This run uses the ASAP7 PDK with modified .lib files. The gates' delay, capacitance and power values were changed, so the results differ from those of the original ASAP7. The other PDK files (.lef, .gds, wire RC) are unchanged.

**src/rtl/base_credit_tx_pkg.sv**
```systemverilog
// Shared defaults and sizing helpers for the credit transmitter.
package base_credit_tx_pkg;

  localparam int unsigned DEF_WIDTH       = 8;
  localparam int unsigned DEF_LOG_CREDITS = 4;

  // Credit counter must hold 0..2**log_credits inclusive.
  function automatic int unsigned cnt_width(input int unsigned log_credits);
    return log_credits + 32'd1;
  endfunction

endpackage

```
**src/rtl/base_credit_tx_if.sv**
```systemverilog
// Upstream valid/ready, downstream strobe, credit return and status.
interface base_credit_tx_if
  import base_credit_tx_pkg::*;
#(
  parameter int unsigned width       = DEF_WIDTH,
  parameter int unsigned LOG_CREDITS = DEF_LOG_CREDITS
);

  logic                   i_v;
  logic [width-1:0]       i_d;
  logic                   i_r;
  logic                   o_v;
  logic [width-1:0]       o_d;
  logic                   cr_v;
  logic [LOG_CREDITS:0]   o_credits;
  logic                   o_idle;
  logic                   o_err;

  // Transmitter side.
  modport slave (
    input  i_v, i_d, cr_v,
    output i_r, o_v, o_d, o_credits, o_idle, o_err
  );

  // Producer / remote-receiver side.
  modport master (
    output i_v, i_d, cr_v,
    input  i_r, o_v, o_d, o_credits, o_idle, o_err
  );

endinterface

```
**src/rtl/base_credit_cnt.sv**
```systemverilog
// Saturating up/down credit counter with registered zero/full decodes
// and a sticky overflow flag.
module base_credit_cnt #(
  parameter int unsigned W    = 5,
  parameter int unsigned INIT = 16
) (
  input  logic         clk,
  input  logic         reset,
  input  logic         inc,
  input  logic         dec,
  output logic [W-1:0] count,
  output logic         zero,
  output logic         full,
  output logic         ovf
);

  logic [W-1:0] count_n;
  logic         ovf_c;

  // Next count; inc at the ceiling saturates and flags overflow.
  always_comb begin
    count_n = count;
    ovf_c   = 1'b0;
    if (inc && !dec) begin
      if (count == W'(INIT)) begin
        ovf_c = 1'b1;
      end else begin
        count_n = count + W'(1);
      end
    end else if (dec && !inc && !zero) begin
      count_n = count - W'(1);
    end
  end

  // Count, decodes and sticky error; decodes are registered from count_n.
  always_ff @(posedge clk or negedge reset) begin
    if (!reset) begin
      count <= W'(INIT);
      zero  <= (INIT == 32'd0);
      full  <= 1'b1;
      ovf   <= 1'b0;
    end else begin
      count <= count_n;
      zero  <= (count_n == W'(0));
      full  <= (count_n == W'(INIT));
      if (ovf_c) begin
        ovf <= 1'b1;
      end
    end
  end

endmodule

```
**src/rtl/base_credit_tx.sv**
```systemverilog
// Credit-based transmitter: valid/ready in, valid-only out, credits
// track free entries in the remote fixed-depth FIFO.
module base_credit_tx
  import base_credit_tx_pkg::*;
#(
  parameter int unsigned width       = DEF_WIDTH,
  parameter int unsigned LOG_CREDITS = DEF_LOG_CREDITS
) (
  input  logic             clk,
  input  logic             reset,
  base_credit_tx_if.slave  bus
);

  localparam int unsigned CNT_W   = cnt_width(LOG_CREDITS);
  localparam int unsigned CREDITS = 32'd1 << LOG_CREDITS;

  logic             send_c;
  logic [CNT_W-1:0] count;
  logic             zero;
  logic             full;
  logic             ovf;

  // Ready depends only on the credit register, never on i_v or cr_v.
  assign bus.i_r = ~zero;
  assign send_c  = bus.i_v & ~zero;

  base_credit_cnt #(
    .W    (CNT_W),
    .INIT (CREDITS)
  ) u_cnt (
    .clk   (clk),
    .reset (reset),
    .inc   (bus.cr_v),
    .dec   (send_c),
    .count (count),
    .zero  (zero),
    .full  (full),
    .ovf   (ovf)
  );

  assign bus.o_credits = count;
  assign bus.o_idle    = full;
  assign bus.o_err     = ovf;

  // Downstream strobe and data; data holds when nothing is sent.
  always_ff @(posedge clk or negedge reset) begin
    if (!reset) begin
      bus.o_v <= 1'b0;
      bus.o_d <= width'(0);
    end else begin
      bus.o_v <= send_c;
      if (send_c) begin
        bus.o_d <= bus.i_d;
      end
    end
  end

endmodule

```
**src/flat_wrapper.sv**
```systemverilog
// flat-port wrapper written by rule: the top's interface ports become plain ports
module base_credit_tx_flat import base_credit_tx_pkg::*;
#(
  parameter int unsigned width       = DEF_WIDTH,
  parameter int unsigned LOG_CREDITS = DEF_LOG_CREDITS
)
  (clk, reset, bus_i_v, bus_i_d, bus_cr_v, bus_i_r, bus_o_v, bus_o_d, bus_o_credits, bus_o_idle, bus_o_err);
  base_credit_tx_if #(.width(width), .LOG_CREDITS(LOG_CREDITS)) bus_i ();
  input  logic clk;
  input  logic reset;
  input wire logic [$bits(bus_i.i_v)-1:0] bus_i_v;
  input wire logic [$bits(bus_i.i_d)-1:0] bus_i_d;
  input wire logic [$bits(bus_i.cr_v)-1:0] bus_cr_v;
  output wire logic [$bits(bus_i.i_r)-1:0] bus_i_r;
  output wire logic [$bits(bus_i.o_v)-1:0] bus_o_v;
  output wire logic [$bits(bus_i.o_d)-1:0] bus_o_d;
  output wire logic [$bits(bus_i.o_credits)-1:0] bus_o_credits;
  output wire logic [$bits(bus_i.o_idle)-1:0] bus_o_idle;
  output wire logic [$bits(bus_i.o_err)-1:0] bus_o_err;
  assign bus_i.i_v = bus_i_v;
  assign bus_i.i_d = bus_i_d;
  assign bus_i.cr_v = bus_cr_v;
  assign bus_i_r = bus_i.i_r;
  assign bus_o_v = bus_i.o_v;
  assign bus_o_d = bus_i.o_d;
  assign bus_o_credits = bus_i.o_credits;
  assign bus_o_idle = bus_i.o_idle;
  assign bus_o_err = bus_i.o_err;
  base_credit_tx #(.width(width), .LOG_CREDITS(LOG_CREDITS)) u_core (.clk(clk), .reset(reset), .bus(bus_i));
endmodule
```
**config.mk**
```make
export PLATFORM = asap7
export DESIGN_NAME = base_credit_tx_flat
export DESIGN_NICKNAME = d
export VERILOG_FILES = /design/src/rtl/base_credit_tx_pkg.sv /design/src/rtl/base_credit_tx_if.sv /design/src/rtl/base_credit_cnt.sv /design/src/rtl/base_credit_tx.sv /design/src/flat_wrapper.sv
export SDC_FILE = /design/constraint.sdc
export NUM_CORES = 1
export LEC_CHECK = 0
export BC_NLDM_LIB_FILES = /design/modified/asap7sc7p5t_AO_RVT_FF_nldm_211120.lib /design/modified/asap7sc7p5t_INVBUF_RVT_FF_nldm_220122.lib /design/modified/asap7sc7p5t_OA_RVT_FF_nldm_211120.lib /design/modified/asap7sc7p5t_SIMPLE_RVT_FF_nldm_211120.lib /design/modified/asap7sc7p5t_SEQ_RVT_FF_nldm_220123.lib
export BUFFER_PORTS_ARGS = -buffer_cell BUFx4_ASAP7_75t_R
export CAP_MARGIN = 20
export CORE_MARGIN = 1
export CORE_UTILIZATION = 23
export CORNER = BC
export DETAILED_ROUTE_END_ITERATION = 8
export MAX_ROUTING_LAYER = M5
export SKIP_CTS_REPAIR_TIMING = 1
export SLEW_MARGIN = 20
export SYNTH_ARGS = -nofsm -noshare
export SYNTH_HDL_FRONTEND = slang
export SYNTH_HIERARCHICAL = 1
export SYNTH_MINIMUM_KEEP_SIZE = 0
export SYNTH_SLANG_ARGS = --single-unit
```
**constraint.sdc**
```tcl
# times in ps, capacitances in fF
create_clock -name clk -period 280 [get_ports clk]
set_input_delay 56 -clock clk [delete_from_list [all_inputs] [get_ports clk]]
set_output_delay 56 -clock clk [all_outputs]
set_load 10 [all_outputs]
```
**asap7_excerpts/config.mk**
```make
# Some lines of asap7/config.mk
# A value set with ?= is a default, which the design's own settings replace.
export DONT_USE_CELLS          = *x1p*_ASAP7* *xp*_ASAP7*
export DONT_USE_CELLS          += SDF* ICG*
export IO_PLACER_H             ?= M4
export IO_PLACER_V             ?= M5
export PLACE_DENSITY ?= 0.60
export MIN_ROUTING_LAYER       ?= M2
export MIN_CLK_ROUTING_LAYER   ?= M4
export MAX_ROUTING_LAYER       ?= M7
```
**asap7_excerpts/tech.lef**
```lef
# Some lines of asap7/lef/asap7_tech_1x_201209.lef
LAYER M1
  TYPE ROUTING ;
  DIRECTION VERTICAL ;
  PITCH 0.036 ;
  WIDTH 0.018 ;
END M1
LAYER M2
  TYPE ROUTING ;
  DIRECTION HORIZONTAL ;
  WIDTH 0.018 ;
  PITCH 0.045 0.036 ;
END M2
LAYER M3
  TYPE ROUTING ;
  DIRECTION VERTICAL ;
  PITCH 0.036 ;
  WIDTH 0.018 ;
END M3
LAYER M4
  TYPE ROUTING ;
  DIRECTION HORIZONTAL ;
  PITCH 0.048 ;
  WIDTH 0.024 ;
END M4
LAYER M5
  TYPE ROUTING ;
  DIRECTION VERTICAL ;
  PITCH 0.048 ;
  WIDTH 0.024 ;
END M5
LAYER M6
  TYPE ROUTING ;
  DIRECTION HORIZONTAL ;
  PITCH 0.064 ;
  WIDTH 0.032 ;
END M6
LAYER M7
  TYPE ROUTING ;
  DIRECTION VERTICAL ;
  PITCH 0.064 ;
  WIDTH 0.032 ;
  TYPE ROUTING ;
  DIRECTION VERTICAL ;
END M7
# Some lines of asap7/lef/asap7sc7p5t_28_R_1x_220121a.lef
SITE asap7sc7p5t
  CLASS CORE ;
  SIZE 0.054 BY 0.270 ;
END asap7sc7p5t
```
**asap7_excerpts/setRC.tcl**
```tcl
# Some lines of asap7/setRC.tcl
# Resistance in kohm and capacitance in fF, per um of wire. Final timing uses extracted values instead.
set_layer_rc -layer M2 -resistance 4.62311E-02 -capacitance 1.84542E-01
set_layer_rc -layer M3 -resistance 3.63251E-02 -capacitance 1.53955E-01
set_layer_rc -layer M4 -resistance 2.03083E-02 -capacitance 1.89434E-01
set_layer_rc -layer M5 -resistance 1.93005E-02 -capacitance 1.71593E-01
set_layer_rc -layer M6 -resistance 1.18619E-02 -capacitance 1.76146E-01
set_layer_rc -layer M7 -resistance 1.25311E-02 -capacitance 1.47030E-01
set_wire_rc -signal -resistance 3.23151E-02 -capacitance 1.73323E-01
set_wire_rc -clock -resistance 5.13971E-02 -capacitance 1.44549E-01
```
**asap7_excerpts/modified/cells.lib**
```liberty
/* modified .lib: these are not the original PDK's values */
/* An excerpt, not the whole library; the values are the modified ones that the flow read. Cells:
   for some kinds of gate, the type with the most total area after synthesis (run 1). Some cells of
   the worst setup path after synthesis (run 1) are included. Delay tables are given for some arcs
   of that path, cut to the rows and columns near its slews and loads. Where several tables fit an
   arc's edges, the slowest sets its delay; tables that set no delay on this path are left out.
   Further tables are examples, with their first few index points only. All files have the units and
   conditions of the first. Everything else is left out. */
/* /design/modified/asap7sc7p5t_AO_RVT_FF_nldm_211120.lib (modified) */
library (asap7sc7p5t_AO_RVT_FF_nldm_211120) {
  delay_model : table_lookup;
  capacitive_load_unit (1,ff);
  leakage_power_unit : "1pW";
  time_unit : "1ps";
  voltage_unit : "1V";
  nom_voltage : 0.77;
  lu_table_template (delay_template_7x7_x1) {
    variable_1 : input_net_transition;
    variable_2 : total_output_net_capacitance;
  }
  power_lut_template (power_template_7x7_x1) {
    variable_1 : input_transition_time;
    variable_2 : total_output_net_capacitance;
  }
  cell (AO21x2_ASAP7_75t_R) {
    area : 0.10206;
    leakage_power () {
      value : 129.716;
    }
    pin (Y) {
      direction : output;
      function : "(A1 * A2) + (B)";
      max_capacitance : 92.16;
      internal_power () {
        related_pin : "B";
        when : "(!A1 * !A2)";
        rise_power (power_template_7x7_x1) {
          index_1 ("5, 10");
          index_2 ("1.44, 2.88");
          values ( \
            "0.162727, 0.170875", \
            "0.154483, 0.160746" \
          );
        }
      }
    }
    pin (A1) {
      direction : input;
      capacitance : 0.483315;
    }
    pin (A2) {
      direction : input;
      capacitance : 0.495735;
    }
    pin (B) {
      direction : input;
      capacitance : 0.495933;
    }
  }
  cell (AO22x2_ASAP7_75t_R) {
    area : 0.1458;
    pin (Y) {
      direction : output;
      function : "(A1 * A2) + (B1 * B2)";
      max_capacitance : 92.16;
      timing () {
        related_pin : "A2";
        timing_sense : positive_unate;
        timing_type : combinational;
        when : "(A1 * !B1 * B2)";
        cell_fall (delay_template_7x7_x1) {
          index_1 ("20, 40, 80");
          index_2 ("1.44, 2.88");
          values ( \
            "26.8892, 29.9368", \
            "31.3886, 34.5372", \
            "38.0866, 41.446" \
          );
        }
      }
    }
    pin (A1) {
      direction : input;
      capacitance : 0.446709;
    }
    pin (A2) {
      direction : input;
      capacitance : 0.485506;
    }
    pin (B1) {
      direction : input;
      capacitance : 0.475317;
    }
    pin (B2) {
      direction : input;
      capacitance : 0.506037;
    }
  }
}
/* /design/modified/asap7sc7p5t_INVBUF_RVT_FF_nldm_220122.lib (modified) */
library (asap7sc7p5t_INVBUF_RVT_FF_nldm_211120) {
  lu_table_template (delay_template_7x7_x1) {
    variable_1 : input_net_transition;
    variable_2 : total_output_net_capacitance;
  }
  power_lut_template (power_template_7x7_x1) {
    variable_1 : input_transition_time;
    variable_2 : total_output_net_capacitance;
  }
  cell (INVx1_ASAP7_75t_R) {
    area : 0.04374;
    leakage_power () {
      value : 21.5267;
    }
    pin (Y) {
      direction : output;
      function : "!A";
      max_capacitance : 46.08;
      timing () {
        related_pin : "A";
        timing_sense : negative_unate;
        timing_type : combinational;
        cell_fall (delay_template_7x7_x1) {
          index_1 ("10, 20, 40, 80");
          index_2 ("1.44, 2.88");
          values ( \
            "9.92089, 14.2121", \
            "12.7003, 17.9486", \
            "16.2709, 23.3679", \
            "20.6562, 30.0263" \
          );
        }
      }
      internal_power () {
        related_pin : "A";
        rise_power (power_template_7x7_x1) {
          index_1 ("5, 10, 20");
          index_2 ("0.72, 1.44");
          values ( \
            "0.132697, 0.136666", \
            "0.127764, 0.130153", \
            "0.129487, 0.130421" \
          );
        }
      }
    }
    pin (A) {
      direction : input;
      capacitance : 0.656367;
    }
  }
}
/* /design/modified/asap7sc7p5t_OA_RVT_FF_nldm_211120.lib (modified) */
library (asap7sc7p5t_OA_RVT_FF_nldm_211120) {
  lu_table_template (delay_template_7x7_x1) {
    variable_1 : input_net_transition;
    variable_2 : total_output_net_capacitance;
  }
  cell (OA21x2_ASAP7_75t_R) {
    area : 0.10206;
    leakage_power () {
      value : 92.3465;
    }
    pin (Y) {
      direction : output;
      function : "(A1 * B) + (A2 * B)";
      max_capacitance : 92.16;
      timing () {
        related_pin : "A1";
        timing_sense : positive_unate;
        timing_type : combinational;
        cell_rise (delay_template_7x7_x1) {
          index_1 ("5, 10");
          index_2 ("1.44, 2.88, 5.76");
          values ( \
            "17.0425, 19.8, 24.5232", \
            "18.635, 21.3931, 26.1127" \
          );
        }
      }
    }
    pin (A1) {
      direction : input;
      capacitance : 0.531787;
    }
    pin (A2) {
      direction : input;
      capacitance : 0.557701;
    }
    pin (B) {
      direction : input;
      capacitance : 0.547236;
    }
  }
}
/* /design/modified/asap7sc7p5t_SIMPLE_RVT_FF_nldm_211120.lib (modified) */
library (asap7sc7p5t_SIMPLE_RVT_FF_nldm_250407) {
  lu_table_template (delay_template_7x7) {
    variable_1 : input_net_transition;
    variable_2 : total_output_net_capacitance;
  }
  cell (AND3x1_ASAP7_75t_R) {
    area : 0.08748;
    cell_leakage_power : 37.3997;
    leakage_power () {
      value : 37.3997;
    }
    pin (Y) {
      direction : output;
      function : "(A * B * C)";
      max_capacitance : 46.08;
    }
    pin (A) {
      direction : input;
      capacitance : 0.529191;
    }
    pin (B) {
      direction : input;
      capacitance : 0.496082;
    }
    pin (C) {
      direction : input;
      capacitance : 0.522788;
    }
  }
  cell (AND5x2_ASAP7_75t_R) {
    area : 0.2916;
    pin (Y) {
      direction : output;
      function : "(A * B * C * D * E)";
      max_capacitance : 368.64;
      timing () {
        related_pin : "E";
        timing_sense : positive_unate;
        timing_type : combinational;
        cell_rise (delay_template_7x7) {
          index_1 ("5, 10, 20, 40");
          index_2 ("5.76, 11.52");
          values ( \
            "45.9524, 57.5834", \
            "46.9985, 58.634", \
            "48.5761, 60.2112", \
            "50.8319, 62.4887" \
          );
        }
      }
    }
    pin (A) {
      direction : input;
      capacitance : 0.88017;
    }
    pin (B) {
      direction : input;
      capacitance : 0.841266;
    }
    pin (C) {
      direction : input;
      capacitance : 0.867016;
    }
    pin (D) {
      direction : input;
      capacitance : 0.840043;
    }
    pin (E) {
      direction : input;
      capacitance : 0.83055;
    }
  }
  cell (NAND2x1_ASAP7_75t_R) {
    area : 0.08748;
    cell_leakage_power : 62.7996;
    leakage_power () {
      value : 62.7996;
    }
    pin (Y) {
      direction : output;
      function : "(!A) + (!B)";
      max_capacitance : 46.08;
    }
    pin (A) {
      direction : input;
      capacitance : 0.852394;
    }
    pin (B) {
      direction : input;
      capacitance : 0.853634;
    }
  }
  cell (NAND2x2_ASAP7_75t_R) {
    area : 0.1458;
    pin (Y) {
      direction : output;
      function : "(!A) + (!B)";
      max_capacitance : 92.16;
      timing () {
        related_pin : "A";
        timing_sense : negative_unate;
        timing_type : combinational;
        cell_fall (delay_template_7x7) {
          index_1 ("20, 40, 80");
          index_2 ("2.88, 5.76");
          values ( \
            "10.7358, 14.6002", \
            "12.7969, 17.4397", \
            "14.8952, 21.0452" \
          );
        }
      }
    }
    pin (A) {
      direction : input;
      capacitance : 1.65828;
    }
    pin (B) {
      direction : input;
      capacitance : 1.75519;
    }
  }
  cell (OR3x1_ASAP7_75t_R) {
    area : 0.08748;
    cell_leakage_power : 52.4208;
    leakage_power () {
      value : 52.4208;
    }
    pin (Y) {
      direction : output;
      function : "(A) + (B) + (C)";
      max_capacitance : 46.08;
    }
    pin (A) {
      direction : input;
      capacitance : 0.601399;
    }
    pin (B) {
      direction : input;
      capacitance : 0.564132;
    }
    pin (C) {
      direction : input;
      capacitance : 0.594567;
    }
  }
  cell (OR5x1_ASAP7_75t_R) {
    area : 0.11664;
    pin (Y) {
      direction : output;
      function : "(A) + (B) + (C) + (D) + (E)";
      max_capacitance : 46.08;
      timing () {
        related_pin : "A";
        timing_sense : positive_unate;
        timing_type : combinational;
        cell_fall (delay_template_7x7) {
          index_1 ("20, 40");
          index_2 ("0.72, 1.44, 2.88");
          values ( \
            "48.1608, 53.5687, 62.3062", \
            "56.6525, 62.1576, 70.9291" \
          );
        }
      }
    }
    pin (A) {
      direction : input;
      capacitance : 0.521953;
    }
    pin (B) {
      direction : input;
      capacitance : 0.48068;
    }
    pin (C) {
      direction : input;
      capacitance : 0.478836;
    }
    pin (D) {
      direction : input;
      capacitance : 0.47921;
    }
    pin (E) {
      direction : input;
      capacitance : 0.516717;
    }
  }
  cell (TIEHIx1_ASAP7_75t_R) {
    area : 0.04374;
    cell_leakage_power : 0.56215;
    leakage_power () {
      value : 0.56215;
    }
    pin (H) {
      direction : output;
      function : "1";
    }
  }
  cell (XNOR2x1_ASAP7_75t_R) {
    area : 0.17496;
    pin (Y) {
      direction : output;
      function : "(A * B) + (!A * !B)";
      max_capacitance : 46.08;
      timing () {
        related_pin : "B";
        timing_sense : positive_unate;
        timing_type : combinational;
        when : "A";
        cell_fall (delay_template_7x7) {
          index_1 ("10, 20, 40");
          index_2 ("0.72, 1.44, 2.88");
          values ( \
            "18.5304, 20.7496, 24.7987", \
            "22.3282, 24.5468, 28.5979", \
            "27.774, 30.0612, 34.1559" \
          );
        }
      }
    }
    pin (A) {
      direction : input;
      capacitance : 1.79891;
    }
    pin (B) {
      direction : input;
      capacitance : 1.81819;
    }
  }
  cell (XNOR2x2_ASAP7_75t_R) {
    area : 0.16038;
    cell_leakage_power : 166.714;
    leakage_power () {
      value : 166.714;
    }
    pin (Y) {
      direction : output;
      function : "(A * B) + (!A * !B)";
      max_capacitance : 92.16;
    }
    pin (A) {
      direction : input;
      capacitance : 1.158;
    }
    pin (B) {
      direction : input;
      capacitance : 1.08534;
    }
  }
}
/* /design/modified/asap7sc7p5t_SEQ_RVT_FF_nldm_220123.lib (modified) */
library (asap7sc7p5t_SEQ_RVT_FF_nldm_220123) {
  lu_table_template (delay_template_7x7) {
    variable_1 : input_net_transition;
    variable_2 : total_output_net_capacitance;
  }
  power_lut_template (passive_power_template_7x1) {
    variable_1 : input_transition_time;
  }
  cell (DFFASRHQNx1_ASAP7_75t_R) {
    area : 0.37908;
    leakage_power () {
      value : 110.589;
    }
    pin (QN) {
      direction : output;
      function : "IQN";
      max_capacitance : 46.08;
      timing () {
        related_pin : "CLK";
        timing_sense : non_unate;
        timing_type : rising_edge;
        cell_rise (delay_template_7x7) {
          index_1 ("5, 10");
          index_2 ("0.72, 1.44");
          values ( \
            "48.3965, 53.0233", \
            "50.3813, 55.0213" \
          );
        }
      }
    }
    pin (CLK) {
      direction : input;
      capacitance : 0.352206;
      internal_power () {
        when : "(!D * !RESETN * !SETN * !QN)";
        rise_power (passive_power_template_7x1) {
          index_1 ("5, 10, 20");
          values ( \
            "0.270945, 0.267025, 0.263227" \
          );
        }
      }
    }
    pin (D) {
      direction : input;
      capacitance : 0.4364;
    }
    pin (RESETN) {
      direction : input;
      capacitance : 0.562036;
    }
    pin (SETN) {
      direction : input;
      capacitance : 0.815122;
    }
    ff (IQN,IQNN) {
      clear : "!SETN";
      clocked_on : "CLK";
      next_state : "!D";
      preset : "!RESETN";
    }
  }
}
```
# results with the modified .lib
Yosys cells after proc, flatten, opt, wreduce, memory -nomap -nowiden
Index checks and enable logic that the tools add are counted.

operators by class
  add/sub/neg operators = 2
  equality and inequality tests = 2
  muxes and demuxes = 5
  bitwise gates (word level) = 2
  reduce and logical (&&, ||, !) cells = 7

operator list
  cell                 number
  $mux 5               3
  $eq 5x5->1 const B   2
  $add 5x1->5 const B  1
  $logic_not 5->1      1
  $sub 5x1->5 const B  1
  $logic_and 1x1->1    3
  $logic_not 1->1      3
  $mux 1               2
  $and 1x1->1          1
  $not 1->1            1

storage, ports and cells
  flip-flop bits (word level) = 17
  bits of input ports = 12
  output and inout port bits = 17
  word-level logic and storage cells = 24

Longest topological paths before layout
Gate-level depths: netlist (run 1).

  depth in word-level cells = 7
  depth in mapped cells = 10
  depth with buffers taken out = 10

Cells and area by module
Netlist (run 1), hierarchy kept.

modules (own cells, without submodules)
  module           instances  cells each  area each (µm²)  seq. area each (µm²)
  base_credit_cnt  1          49          6.721            3.033
  base_credit_tx   1          38          5.672            3.412

Worst setup path before layout (run 1)
Ideal clock, no wire load.

  path kind = register to register
  start = reg u_core.u_cnt.zero
  end = reg u_core.u_cnt.full
  setup time = 19.8 ps
  arrival = 287.8 ps
  required time = 260.2 ps
  slack = -27.6 ps
  stages on the path, launching flop included = 11
  buffers on the path = 0
  clock period less this slack = 307.6 ps
  cell sequence = DFFASRHQNx1 INVx2 INVx6 NAND2x2 INVx1 INVx1 OR5x1 AO22x2 XNOR2x1 INVx3 AND5x2

between the ends
  word-level cells in the longest chain between the ends = 7
  elaborated cells on any way between the ends = 10
  classes of those cells = eq/ne: 1; mux: 2; bitwise: 2; reduce/logical: 5

RTL lines
  element                          line                   source
  start: declaration               base_credit_cnt.sv:12  output logic zero,
  start signal: assignment         base_credit_cnt.sv:39  zero <= (INIT == 32'd0);
  start signal: assignment         base_credit_cnt.sv:44  zero <= (count_n == W'(0));
  $not 1->1 *                      --
  via bus_i_r                      flat_wrapper.sv:14     output wire logic [$bits(bus_i.i_r)-1:0] bus_i_r;
  $and 1x1->1 *                    base_credit_tx.sv:25   assign send_c = bus.i_v & ~zero;
  via u_core.send_c                base_credit_tx.sv:17   logic send_c;
  $logic_and 1x1->1 (2 in series)  base_credit_cnt.sv:30  end else if (dec && !inc && !zero) begin
  $mux 5                           base_credit_cnt.sv:30
  $mux 5 *                         base_credit_cnt.sv:24  if (inc && !dec) begin
  via u_core.u_cnt.count_n[4]      base_credit_cnt.sv:17  logic [W-1:0] count_n;
  $eq 5x5->1 *                     base_credit_cnt.sv:45  full <= (count_n == W'(INIT));
  end signal: assignment           base_credit_cnt.sv:45
  end: declaration                 base_credit_cnt.sv:13  output logic full,

The timed path passes the listed nets; every way through them passes the cells marked *.
A chain may end at the register's enable or synchronous reset.

Worst setup path after layout (run 1)
  start = reg u_core.u_cnt.zero
  end = reg u_core.u_cnt.full

between the ends
  word-level cells in the longest chain between the ends = 7
  elaborated cells on any way between the ends = 10
  classes of those cells = eq/ne: 1; mux: 2; bitwise: 2; reduce/logical: 5

RTL lines
  element                          line
  $not 1->1 *                      base_credit_tx.sv:25
  $and 1x1->1 *                    base_credit_tx.sv:25
  via u_core.send_c                base_credit_tx.sv:17
  $logic_and 1x1->1 (2 in series)  base_credit_cnt.sv:30
  $mux 5                           base_credit_cnt.sv:30
  $mux 5 *                         base_credit_cnt.sv:24
  via u_core.u_cnt.count_n[4]      base_credit_cnt.sv:17
  $eq 5x5->1 *                     base_credit_cnt.sv:45

Marks and branches as above.

Use of the excerpt's cells after synthesis (run 1)
cells by type
  cell             number  total area (µm²)
  DFFASRHQNx1      17      6.444
  INVx1            23      1.006
  AO21x2           7       0.714
  AND3x1           7       0.612
  XNOR2x2          3       0.481
  OA21x2           3       0.306
  AND5x2           1       0.292
  NAND2x1          3       0.262
  OR3x1            3       0.262
  OR5x1            2       0.233
  XNOR2x1          1       0.175
  AO22x2           1       0.146
  NAND2x2          1       0.146
  TIEHIx1          2       0.087
  other types (9)  13      1.225
  total            87      12.393

Slew, load and delay along the worst setup path after synthesis (run 1)
Ideal clock, no wire load.

launch
  path kind = register to register
  clock arrival at the launching flip-flop = 0.0 ps

arcs
  cell         arc        edges         slew at the input (ps)  fanout  output load (fF)  cell delay (ps)
  DFFASRHQNx1  CLK to QN  rise to rise  0.0                     1       1.27              49.9
  INVx2        A to Y     rise to fall  22.6                    3       4.78              16.5
  INVx6        A to Y     fall to rise  20.6                    10      15.84             19.4
  NAND2x2      A to Y     rise to fall  26.0                    9       4.68              13.9
  INVx1        A to Y     fall to rise  18.0                    6       3.42              21.0
  INVx1        A to Y     rise to fall  29.8                    4       2.42              18.7
  OR5x1        A to Y     fall to fall  23.2                    2       0.95              51.3
  AO22x2       A2 to Y    fall to fall  21.7                    1       1.82              28.1
  XNOR2x1      B to Y     fall to fall  11.5                    2       2.32              23.8
  INVx3        A to Y     fall to rise  22.5                    2       1.27              9.0
  AND5x2       E to Y     rise to rise  10.4                    1       0.44              36.3

end of the path
  arrival = 287.8 ps
  required time = 260.2 ps
  slack = -27.6 ps

# results with the modified .lib
==> run summary, run 1 <==
Startpoint Class - register
Setup ws final - 7.28 ps
Synth cell types - 23
Leakage power - 0.00637 uW
Ys Warns - 34
Core area - 51.2 um2
Kind of critical path - register to register
Status - complete, no violations
Compound-Gate Fraction of Synth Area - 0.132
Max incr delay on CP - 57 ps
Initial DRC Count - 15
Global-route wire length before repair - 408 um
Tightest Hold Check Type - primary input to asynchronous set/reset pin
Worst EP arrival - 286 ps
Pre-antenna DRT Iters - 3
GRT overflow - 0
Synth top cells by count - INVx1 (23), DFFASRHQNx1 (17), AND3x1 (7), AO21x2 (7), AO21x1 (4)
Crit-path cells - INVx2, INVx6, NAND2x2, INVx3, INVx3, OR5x1, AO22x2, XNOR2x1, INVx3, AND5x2
Most used flip-flop cell after synthesis - DFFASRHQNx1
Antenna diodes - 0
Total power - 413 uW
CP Capture Type - register
Final Cell Area - 18.0 um2
Port Buf Inserts - 28
Pwr/cell area - 23000 mW/mm2
Fin. Hold Viols - 0
Die Span Y - 9.34 um
Post-synth ARST share - 1.00
Worst Path Required - 293 ps
CTS max path bufs - 2
Post-synth top area cell - DFFASRHQNx1
Worst path slowest cell - DFFASRHQNx1
HPWL after DPL - 206 um
Layout fillers - 243
Tcrit/Tclk final - 0.974
Residual DRC - 0
Top-level port count - 29
Die W - 9.34 um
Post-Place Cell Area - 17.7 um2
Register area share after synthesis - 0.520
Unrepaired setup endpoints after global routing - no
Share of layout cells above drive strength 1 - 0.426
Number of global-route vias before repair - 794
Fin Setup TNS - 0 ps
Final WL - 256 um
CTS clk-pin slew, worst paths - 18 ps
Max-Cap Viols - 0
Detailed-routing wirelength on M2 - 110 um
Syn-to-layout area delta - 45.2%
WL M4 - 31 um
Routed wl M3 - 109 um
Relative slew slack - 0.828
Most common cell on crit path - INVx3
Fmax - 3670 MHz
Vias per cell - 4.91
H-tree levels - 1
CP Max Fanout - 6
Top cells by area, synth - DFFASRHQNx1 (52%), INVx1 (8.1%), AO21x2 (5.8%), AND3x1 (4.9%), XNOR2x2 (3.9%)
Vias post-DR - 924
Worst Tran Pin Value - 55.1 ps
Flops & latches, synth - 17
Net count, final - 149
XOR/XNOR Fraction of Synth Area - 0.0529
Sink Count - 17
Final Max Tran Viols - 0
Post-synthesis simple-gate area fraction - 0.180
Synthesized cell area - 12.4 um2
Largest family of logic cells by synthesized area - simple AND/OR/NAND/NOR gates
Post-synth top area share - 0.520
Routability Congestion - 0.639
Most frequent cell after synthesis - INVx1
Die Area - 87.2 um2
Gate Count Post-Synth - 87
Cts bufs inserted - 3
Minimum clock period - 273 ps
Mean post-synth cell area - 0.142 um2
Fin Clk Skew - 2.33 ps
Initial Utilization - 0.242
Row count - 26
Post-route ant nets - 0
Wire per inst - 1.36 um
Peak supply drop - 0.00247 V
Clock Latency Late Sink - 31 ps
Adder-Cell Fraction of Synth Area - 0
Clock root buffer - BUFx2
Post-place setup slack - 8.39 ps
Final setup fails - 0
GRT Overall Usage - 0.0490
CTS tree - done
Pin count of the biggest net entering global routing - 18
stage by stage:
stage,hold WS [ps],cells,util
5_1_grt,14.8,188,0.352
3_5_place_dp,59.9,184,0.345
2_1_floorplan,22.2,102,-
3_3_place_gp,59.7,184,0.345
4_1_cts,17.0,188,0.352
6_report,16.9,188,0.352
routing by layer:
| metal | part of all wire | GRT usage |
|---|---|---|
| M2 | 0.43 | 0.0903 |
| M3 | 0.43 | 0.0655 |
| M4 | 0.12 | 0.0206 |
| M5 | 0.020 | 0.00832 |
| M6 | 0 | - |
| M7 | 0 | - |
final timing paths:
path | from | end | slack (ps) | cells past startpoint
min reg2reg | u_core/u_cnt/ovf | u_core/u_cnt/ovf | 59 | 2
min | reset | u_core/bus.o_d[4] | 17 | 1
max | u_core/u_cnt/zero | u_core/u_cnt/full | 7 | 10
max reg2reg | u_core/u_cnt/zero | u_core/u_cnt/full | 7 | 10
min in group clk | bus_i_d[4] | u_core/bus.o_d[4] | 41 | 2
max in group asynchronous | reset | u_core/u_cnt/count[4] | 235 | 1
critical path: cells and delay by family, from the launching register on:
| family | cells | cell delay [ps] |
|---|---|---|
| compound gates | 1 | 29 |
| xor+xnor | 1 | 24 |
| buf+inv | 5 | 58 |
| flops | 1 | 57 |
| simple gates | 3 | 84 |
area by class of cell:
type,count,area [um2],share of cell area
Clock buffer,4,0.335,0.0186
Inverter,27,1.40,0.0778
Multi-Input combinational cell,41,4.52,0.251
Tap cell,52,1.52,0.0843
Tie cell,17,0.744,0.0413
Timing Repair Buffer,30,3.03,0.169
Sequential cell,17,6.44,0.358
placed cells by master, fill, tap and decap left out, types with 2 or more instances in the layout:
| master | n |
|---|---|
| OR5x1 | 2 |
| TIEHIx1 | 17 |
| AO21x2 | 7 |
| DFFASRHQNx1 | 17 |
| OA21x2 | 3 |
| AO21x1 | 4 |
| BUFx2 | 3 |
| NAND2x1 | 3 |
| BUFx4 | 28 |
| OR3x1 | 3 |
| INVx3 | 3 |
| BUFx3 | 2 |
| AND5x1 | 2 |
| INVx1 | 21 |
| AND3x1 | 7 |
| XNOR2x2 | 3 |
logic make-up (layout without fill, tap and decap cells):
| family | after synthesis | after routing |
|---|---|---|
| and+or+nand+nor | 21 | 21 |
| xor gates and xnor gates | 4 | 4 |
| buffers and inverters | 27 | 61 |
| DFF | 17 | 17 |
| other | 2 | 17 |
| AOI/OAI and AO/OA | 16 | 16 |
sequential cells by signal, indices dropped and copies added (netlist names):
name / cells
u_core/u_cnt/zero: 1
u_core/bus.o_v: 1
u_core/u_cnt/full: 1
u_core/u_cnt/ovf: 1
u_core/u_cnt/count: 5
u_core/bus.o_d: 8
power by group:
group	leakage, uW	switching [uW]	internal (uW)
logic	0.00507	167	84.1
clock network	0.000152	23.1	15.4
registers	0.00114	25.8	97.5
No activity file was read; power rests on OpenSTA's default activity.
==> run 2, diff against run 1 <==
--- a/config.mk
+++ b/config.mk
@@ -11,8 +11,10 @@
 export CORE_MARGIN = 1
 export CORE_UTILIZATION = 23
 export CORNER = BC
+export CTS_CLUSTER_DIAMETER = 25
 export DETAILED_ROUTE_END_ITERATION = 8
 export MAX_ROUTING_LAYER = M5
+export PLACE_DENSITY = 0.5
 export SKIP_CTS_REPAIR_TIMING = 1
 export SLEW_MARGIN = 20
 export SYNTH_ARGS = -nofsm -noshare
==> constraint.sdc (replaced) <==
# times in ps, capacitances in fF
create_clock -name clk -period 250 [get_ports clk]
set_input_delay 50 -clock clk [delete_from_list [all_inputs] [get_ports clk]]
set_output_delay 50 -clock clk [all_outputs]
set_load 10 [all_outputs]
# results with the modified .lib
==> run summary, run 2 (synthesis gave the netlist of run 1 again) <==
Status - finished, violations left
Failing checks - negative setup slack
Die W - 9.34 um (unchanged)
Routability Congestion - 0.548 (-14%)
Largest register FFs - 8 (unchanged)
Startpoint Class - register
Die Span Y - 9.34 um (unchanged)
GRT Overall Usage - 0.0513 (+0.00228)
Pin count of the biggest net entering global routing - 18 (unchanged)
Share of layout cells above drive strength 1 - 0.480 (+0.0533)
Commonest non-fill, non-tap cell in the layout - BUFx4
Clock Latency Late Sink - 30 ps (about the same)
HPWL after DPL - 207 um (+0.39%)
Final setup fails - 2 (+2)
Fin Setup TNS - -25.6 ps (-25.6 ps)
Residual DRC - 0 (unchanged)
Max-Cap Viols - 0 (unchanged)
Layout fillers - 267 (+9.9%)
Post-route ant nets - 0 (unchanged)
Unrepaired setup endpoints after global routing - yes
Worst EP arrival - 278 ps (-8 ps)
Fin. Hold Viols - 0 (unchanged)
Row count - 26 (unchanged)
Antenna diodes - 0 (unchanged)
CTS max path bufs - 2 (unchanged)
Post-Place Cell Area - 18.4 um2 (+4.0%)
Fin Clk Skew - 1.73 ps (-0.602 ps)
Minimum clock period - 265 ps (-8.18 ps)
Final Cell Area - 19.0 um2 (+5.7%)
Dpl cells - 192 (+4.3%)
Tightest Hold Check Type - primary input to asynchronous set/reset pin
Post-place setup slack - -19.3 ps (-27.7 ps)
Worst Path Required - 263 ps (-30 ps)
Core area - 51.2 um2 (unchanged)
Vias per cell - 4.69 (-4.7%)
Top-level port count - 29 (unchanged)
Syn-to-layout area delta - 53.4%
CP Max Fanout - 4 (-2)
CP Capture Type - register
Relative slew slack - 0.859 (+0.0308)
Initial Utilization - 0.242 (unchanged)
Worst Tran Pin Value - 45.2 ps (-9.86 ps)
Final Max Tran Viols - 0 (unchanged)
Largest register by flop count - u_core/bus.o_d
CTS clk-pin slew, worst paths - 17 ps (about the same)
Setup ws final - -14.5 ps (-21.8 ps)
Leakage power - 0.00697 uW (+9.5%)
GRT overflow - 0 (unchanged)
Peak supply drop - 0.00336 V (+36%)
Tcrit/Tclk final - 1.06 (+0.0841)
Wire per inst - 1.35 um (-0.86%)
Sink Count - 17 (unchanged)
Global-route wire length before repair - 437 um (+7.1%)
Number of global-route vias before repair - 931 (+17%)
Pwr/cell area - 24900 mW/mm2 (+8.5%)
Die Area - 87.2 um2 (unchanged)
Pre-antenna DRT Iters - 3 (unchanged)
Most frequent cells in the layout - BUFx4 (28), INVx1 (21), DFFASRHQNx1 (17), TIEHIx1 (17), BUFx3 (14)
Kind of critical path - register to register
Clock root buffer - BUFx2
Port Buf Inserts - 28 (unchanged)
Final core utilization - 0.372 (+0.0199)
H-tree levels - 1 (unchanged)
Regs by FF count - u_core/bus.o_d (8), u_core/u_cnt/count (5)
CTS tree - done
Vias post-DR - 937 (+1.4%)
Net count, final - 161 (+8.1%)
Initial DRC Count - 13 (-2)
Fin cells - 200 (+6.4%)
Fmax - 3780 MHz (+3.1%)
Cts bufs inserted - 3 (unchanged)
Final WL - 270 um (+5.5%)
-- run 2: cell count changes in the layout (fill, tap and decap cells not counted) --
cell,change
AO21x2,+1
BUFx2,+1
AO21x1,-1
BUFx3,+12
BUFx4f,-1
-- run 2: through the flow --
stage | total power, uW | hold slack, ps
after floorplan | 355 | 16.2
after global placement | 434 | 55.0
after detailed placement | 433 | 55.1
after CTS | 474 | 10.6
after global routing | 493 | 10.2
final | 474 | 11.9
-- run 2: layout make-up --
class                           instances  area, um2  share of cell area
Clock buffer                            4      0.292              0.0153
Inverter                               27       1.40              0.0736
Multi-Input combinational cell         41       4.53               0.238
Sequential cell                        17       6.44               0.339
Tap cell                               52       1.52              0.0798
Tie cell                               17      0.744              0.0391
Timing Repair Buffer                   42       4.08               0.215
-- run 2: routing by layer --
layer,vias to the layer above,share of wire,track usage,routed length [um]
M7,-,0,-,0
M6,0,0,-,0
M5,0,0.019,0.0137,5
M4,8,0.081,0.0131,22
M3,46,0.45,0.0738,122
M2,504,0.44,0.0918,119
M1,379,-,-,-
-- run 2: power by group --
group | internal [uW] | switching, uW | leakage, uW
logic | 107 | 196 | 0.00571
registers | 109 | 22.3 | 0.00114
clock network | 14.3 | 24.7 | 0.000122
-- run 2: worst max-delay path, cell delays in order (launching register included) --
cell and delay, ps:
DFFASRHQNx1 57, INVx2 16, INVx6 10, NAND2x2 9
INVx3 11, INVx3 8, OR5x1 46, AO22x2 28
XNOR2x1 24, INVx3 10, AND5x2 28
-- run 2: final timing paths --
kind	startpoint	endpoint	slack (ps)	cells after the start
worst max-delay path	u_core/u_cnt/zero	u_core/u_cnt/full	-15	10
worst min-delay path	reset	u_core/bus.o_d[1]	12	1
worst max register to register	u_core/u_cnt/zero	u_core/u_cnt/full	-15	10
worst min register to register	u_core/u_cnt/ovf	u_core/u_cnt/ovf	60	2
max in group asynchronous	reset	u_core/u_cnt/count[4]	211	1
min in group clk	bus_i_d[4]	u_core/bus.o_d[4]	35	2
==> run 3, diff against run 2 <==
--- a/config.mk
+++ b/config.mk
@@ -8,7 +8,6 @@
 export BC_NLDM_LIB_FILES = /design/modified/asap7sc7p5t_AO_RVT_FF_nldm_211120.lib /design/modified/asap7sc7p5t_INVBUF_RVT_FF_nldm_220122.lib /design/modified/asap7sc7p5t_OA_RVT_FF_nldm_211120.lib /design/modified/asap7sc7p5t_SIMPLE_RVT_FF_nldm_211120.lib /design/modified/asap7sc7p5t_SEQ_RVT_FF_nldm_220123.lib
 export BUFFER_PORTS_ARGS = -buffer_cell BUFx4_ASAP7_75t_R
 export CAP_MARGIN = 20
-export CORE_MARGIN = 1
 export CORE_UTILIZATION = 23
 export CORNER = BC
 export CTS_CLUSTER_DIAMETER = 25
==> constraint.sdc (replaced) <==
# times in ps, capacitances in fF
create_clock -name clk -period 250 [get_ports clk]
set_input_delay 37.5 -clock clk [delete_from_list [all_inputs] [get_ports clk]]
set_output_delay 37.5 -clock clk [all_outputs]
set_load 10 [all_outputs]
# results with the modified .lib
==> run summary, run 3 (synthesis gave the netlist of run 1 again) <==
Cts bufs inserted - 3 (unchanged)
Tightest Hold Check Type - primary input to asynchronous set/reset pin
Largest register FFs - 8 (unchanged)
Final core utilization - 0.368 (-0.00370)
Residual DRC - 0 (unchanged)
Final WL - 265 um (-1.9%)
Die W - 9.34 um (unchanged)
Number of global-route vias before repair - 901 (-3.2%)
CP bufs+invs - 5 (unchanged)
Syn-to-layout area delta - 51.9%
Global-route wire length before repair - 426 um (-2.5%)
Clock root buffer - BUFx2
Port Buf Inserts - 28 (unchanged)
Unrepaired setup endpoints after global routing - yes
GRT Overall Usage - 0.0511 (-0.000209)
Fmax - 3750 MHz (-0.89%)
Wire per inst - 1.34 um (-0.86%)
Failing checks - negative setup slack
Routability Congestion - 0.546 (-0.40%)
Fin Clk Skew - 1.67 ps (-0.0618 ps)
Post-route ant nets - 0 (unchanged)
Largest register by flop count - u_core/bus.o_d
Largest delay share family, worst path - simple AND/OR/NAND/NOR gates
Pwr/cell area - 25000 mW/mm2 (+0.51%)
Detailed-routing wirelength on M2 - 119 um (unchanged)
Net count, final - 159 (-1.2%)
Die Area - 87.2 um2 (unchanged)
Sink Count - 17 (unchanged)
H-tree levels - 1 (unchanged)
Minimum clock period - 267 ps (+2.37 ps)
Max-Cap Viols - 0 (unchanged)
Clock Latency Late Sink - 30 ps (about the same)
Worst EP arrival - 281 ps (+3 ps)
Max incr delay on CP - 57 ps (about the same)
Peak supply drop - 0.00271 V (-19%)
GR Util M4 - 0.0122 (-0.000938)
Hold slack - 10.8 ps (-1.14 ps)
Worst Tran Pin Value - 45.0 ps (-0.186 ps)
Leakage power - 0.00686 uW (-1.5%)
Vias post-DR - 949 (+1.3%)
Final Cell Area - 18.8 um2 (-1.0%)
Worst path slowest cell - DFFASRHQNx1
Setup ws final - -16.9 ps (-2.37 ps)
Die Span Y - 9.34 um (unchanged)
Pre-antenna DRT Iters - 3 (unchanged)
Most common cell on crit path - INVx3
CTS tree - done
GR Util M3 - 0.0720 (-0.00181)
WL M4 - 20 um (-9.1%)
Layer with the highest usage - M2
Row count - 26 (unchanged)
Tcrit/Tclk final - 1.07 (+0.00949)
Most frequent cells in the layout - BUFx4 (28), INVx1 (21), DFFASRHQNx1 (17), TIEHIx1 (17), BUFx3 (11)
Kind of critical path - register to register
Startpoint Class - register
HPWL after DPL - 210 um (+1.5%)
Vias per cell - 4.79 (+2.3%)
Antenna diodes - 0 (unchanged)
Fin. Hold Viols - 0 (unchanged)
Final Max Tran Viols - 0 (unchanged)
CP Capture Type - register
Pin count of the biggest net entering global routing - 18 (unchanged)
CP Max Fanout - 6 (+2)
Crit-path cells - INVx2, INVx6, NAND2x2, INVx3, INVx3, OR5x1, AO22x2, XNOR2x1, INVx3, AND5x2
GRT overflow - 0 (unchanged)
Top-level port count - 29 (unchanged)
CTS max path bufs - 2 (unchanged)
Critical path depth - 10 (unchanged)
Worst Path Required - 264 ps (about the same)
Commonest non-fill, non-tap cell in the layout - BUFx4
Worst reg2reg path depth - 10 (unchanged)
Share of layout cells above drive strength 1 - 0.473 (-0.00713)
Initial DRC Count - 14 (+1)
Initial Utilization - 0.242 (unchanged)
Status - finished, violations left
Worst setup path startpoint - u_core/u_cnt/zero
R2r startpoint - u_core/u_cnt/zero
Regs by FF count - u_core/bus.o_d (8), u_core/u_cnt/count (5)
Routed wl M3 - 117 um (-4.1%)
Final setup fails - 3 (+1)
M2 global-route usage - 0.0926 (+0.000885)
Relative slew slack - 0.859 (about the same)
Post-Place Cell Area - 18.3 um2 (-0.48%)
CTS clk-pin slew, worst paths - 16 ps (about the same)
Core area - 51.2 um2 (unchanged)
==> run 3: cell types whose count changed in the layout (fill, tap and decap cells not counted) <==
cell and delta:
BUFx2 +1, BUFx3 -3
==> run 3: worst paths after layout <==
kind,endpoint,slack (ps)
max in group asynchronous,u_core/u_cnt/full,212
min in group clk,u_core/bus.o_d[4],23
hold reg to reg,u_core/u_cnt/ovf,60
setup / recovery,u_core/u_cnt/full,-17
setup reg to reg,u_core/u_cnt/full,-17
hold / removal,u_core/bus.o_d[1],11
==> run 3: where the power goes <==
group,total (uW),switching [uW],internal (uW)
Sequential,132,22.5,109
Combinational,301,195,106
Clock,38.8,24.5,14.2
Total,471,242,230
==> run 3: final cells by class <==
type / count / area (um2)
multi-input cells: 41 / 4.53
tie cells: 17 / 0.744
clock buffers: 4 / 0.292
fillers: 256 / 32.4
repair buffers: 40 / 3.89
well taps: 52 / 1.52
flip-flops and latches: 17 / 6.44
inverters: 27 / 1.40
==> run 3: worst reg2reg max path, stage delays in order, from the launching register on <==
cell and delay [ps]:
DFFASRHQNx1 57, INVx2 16, INVx6 10, NAND2x2 9, INVx3 12, INVx3 9
OR5x1 47, AO22x2 28, XNOR2x1 24, INVx3 10, AND5x2 28
==> run 3: per-layer routing <==
metal,vias to the layer above,part of all wire
M6,0,0
M5,0,0.026
M7,-,0
M4,11,0.075
M3,55,0.44
M2,508,0.45
M1,375,-
==> run 3: per-stage QoR <==
| step | cells | setup slack, ps | power (uW) | setup TNS [ps] |
|---|---|---|---|---|
| 3_5_place_dp | 191 | -20.6 | 434 | -36.4 |
| 3_3_place_gp | 191 | -16.1 | 433 | -28.7 |
| 2_1_floorplan | 102 | -37.5 | 355 | -90.9 |
| 5_1_grt | 198 | -24.7 | 490 | -52.5 |
| 4_1_cts | 195 | -22.1 | 474 | -41.1 |
| 6_report | 198 | -16.9 | 471 | -30.8 |
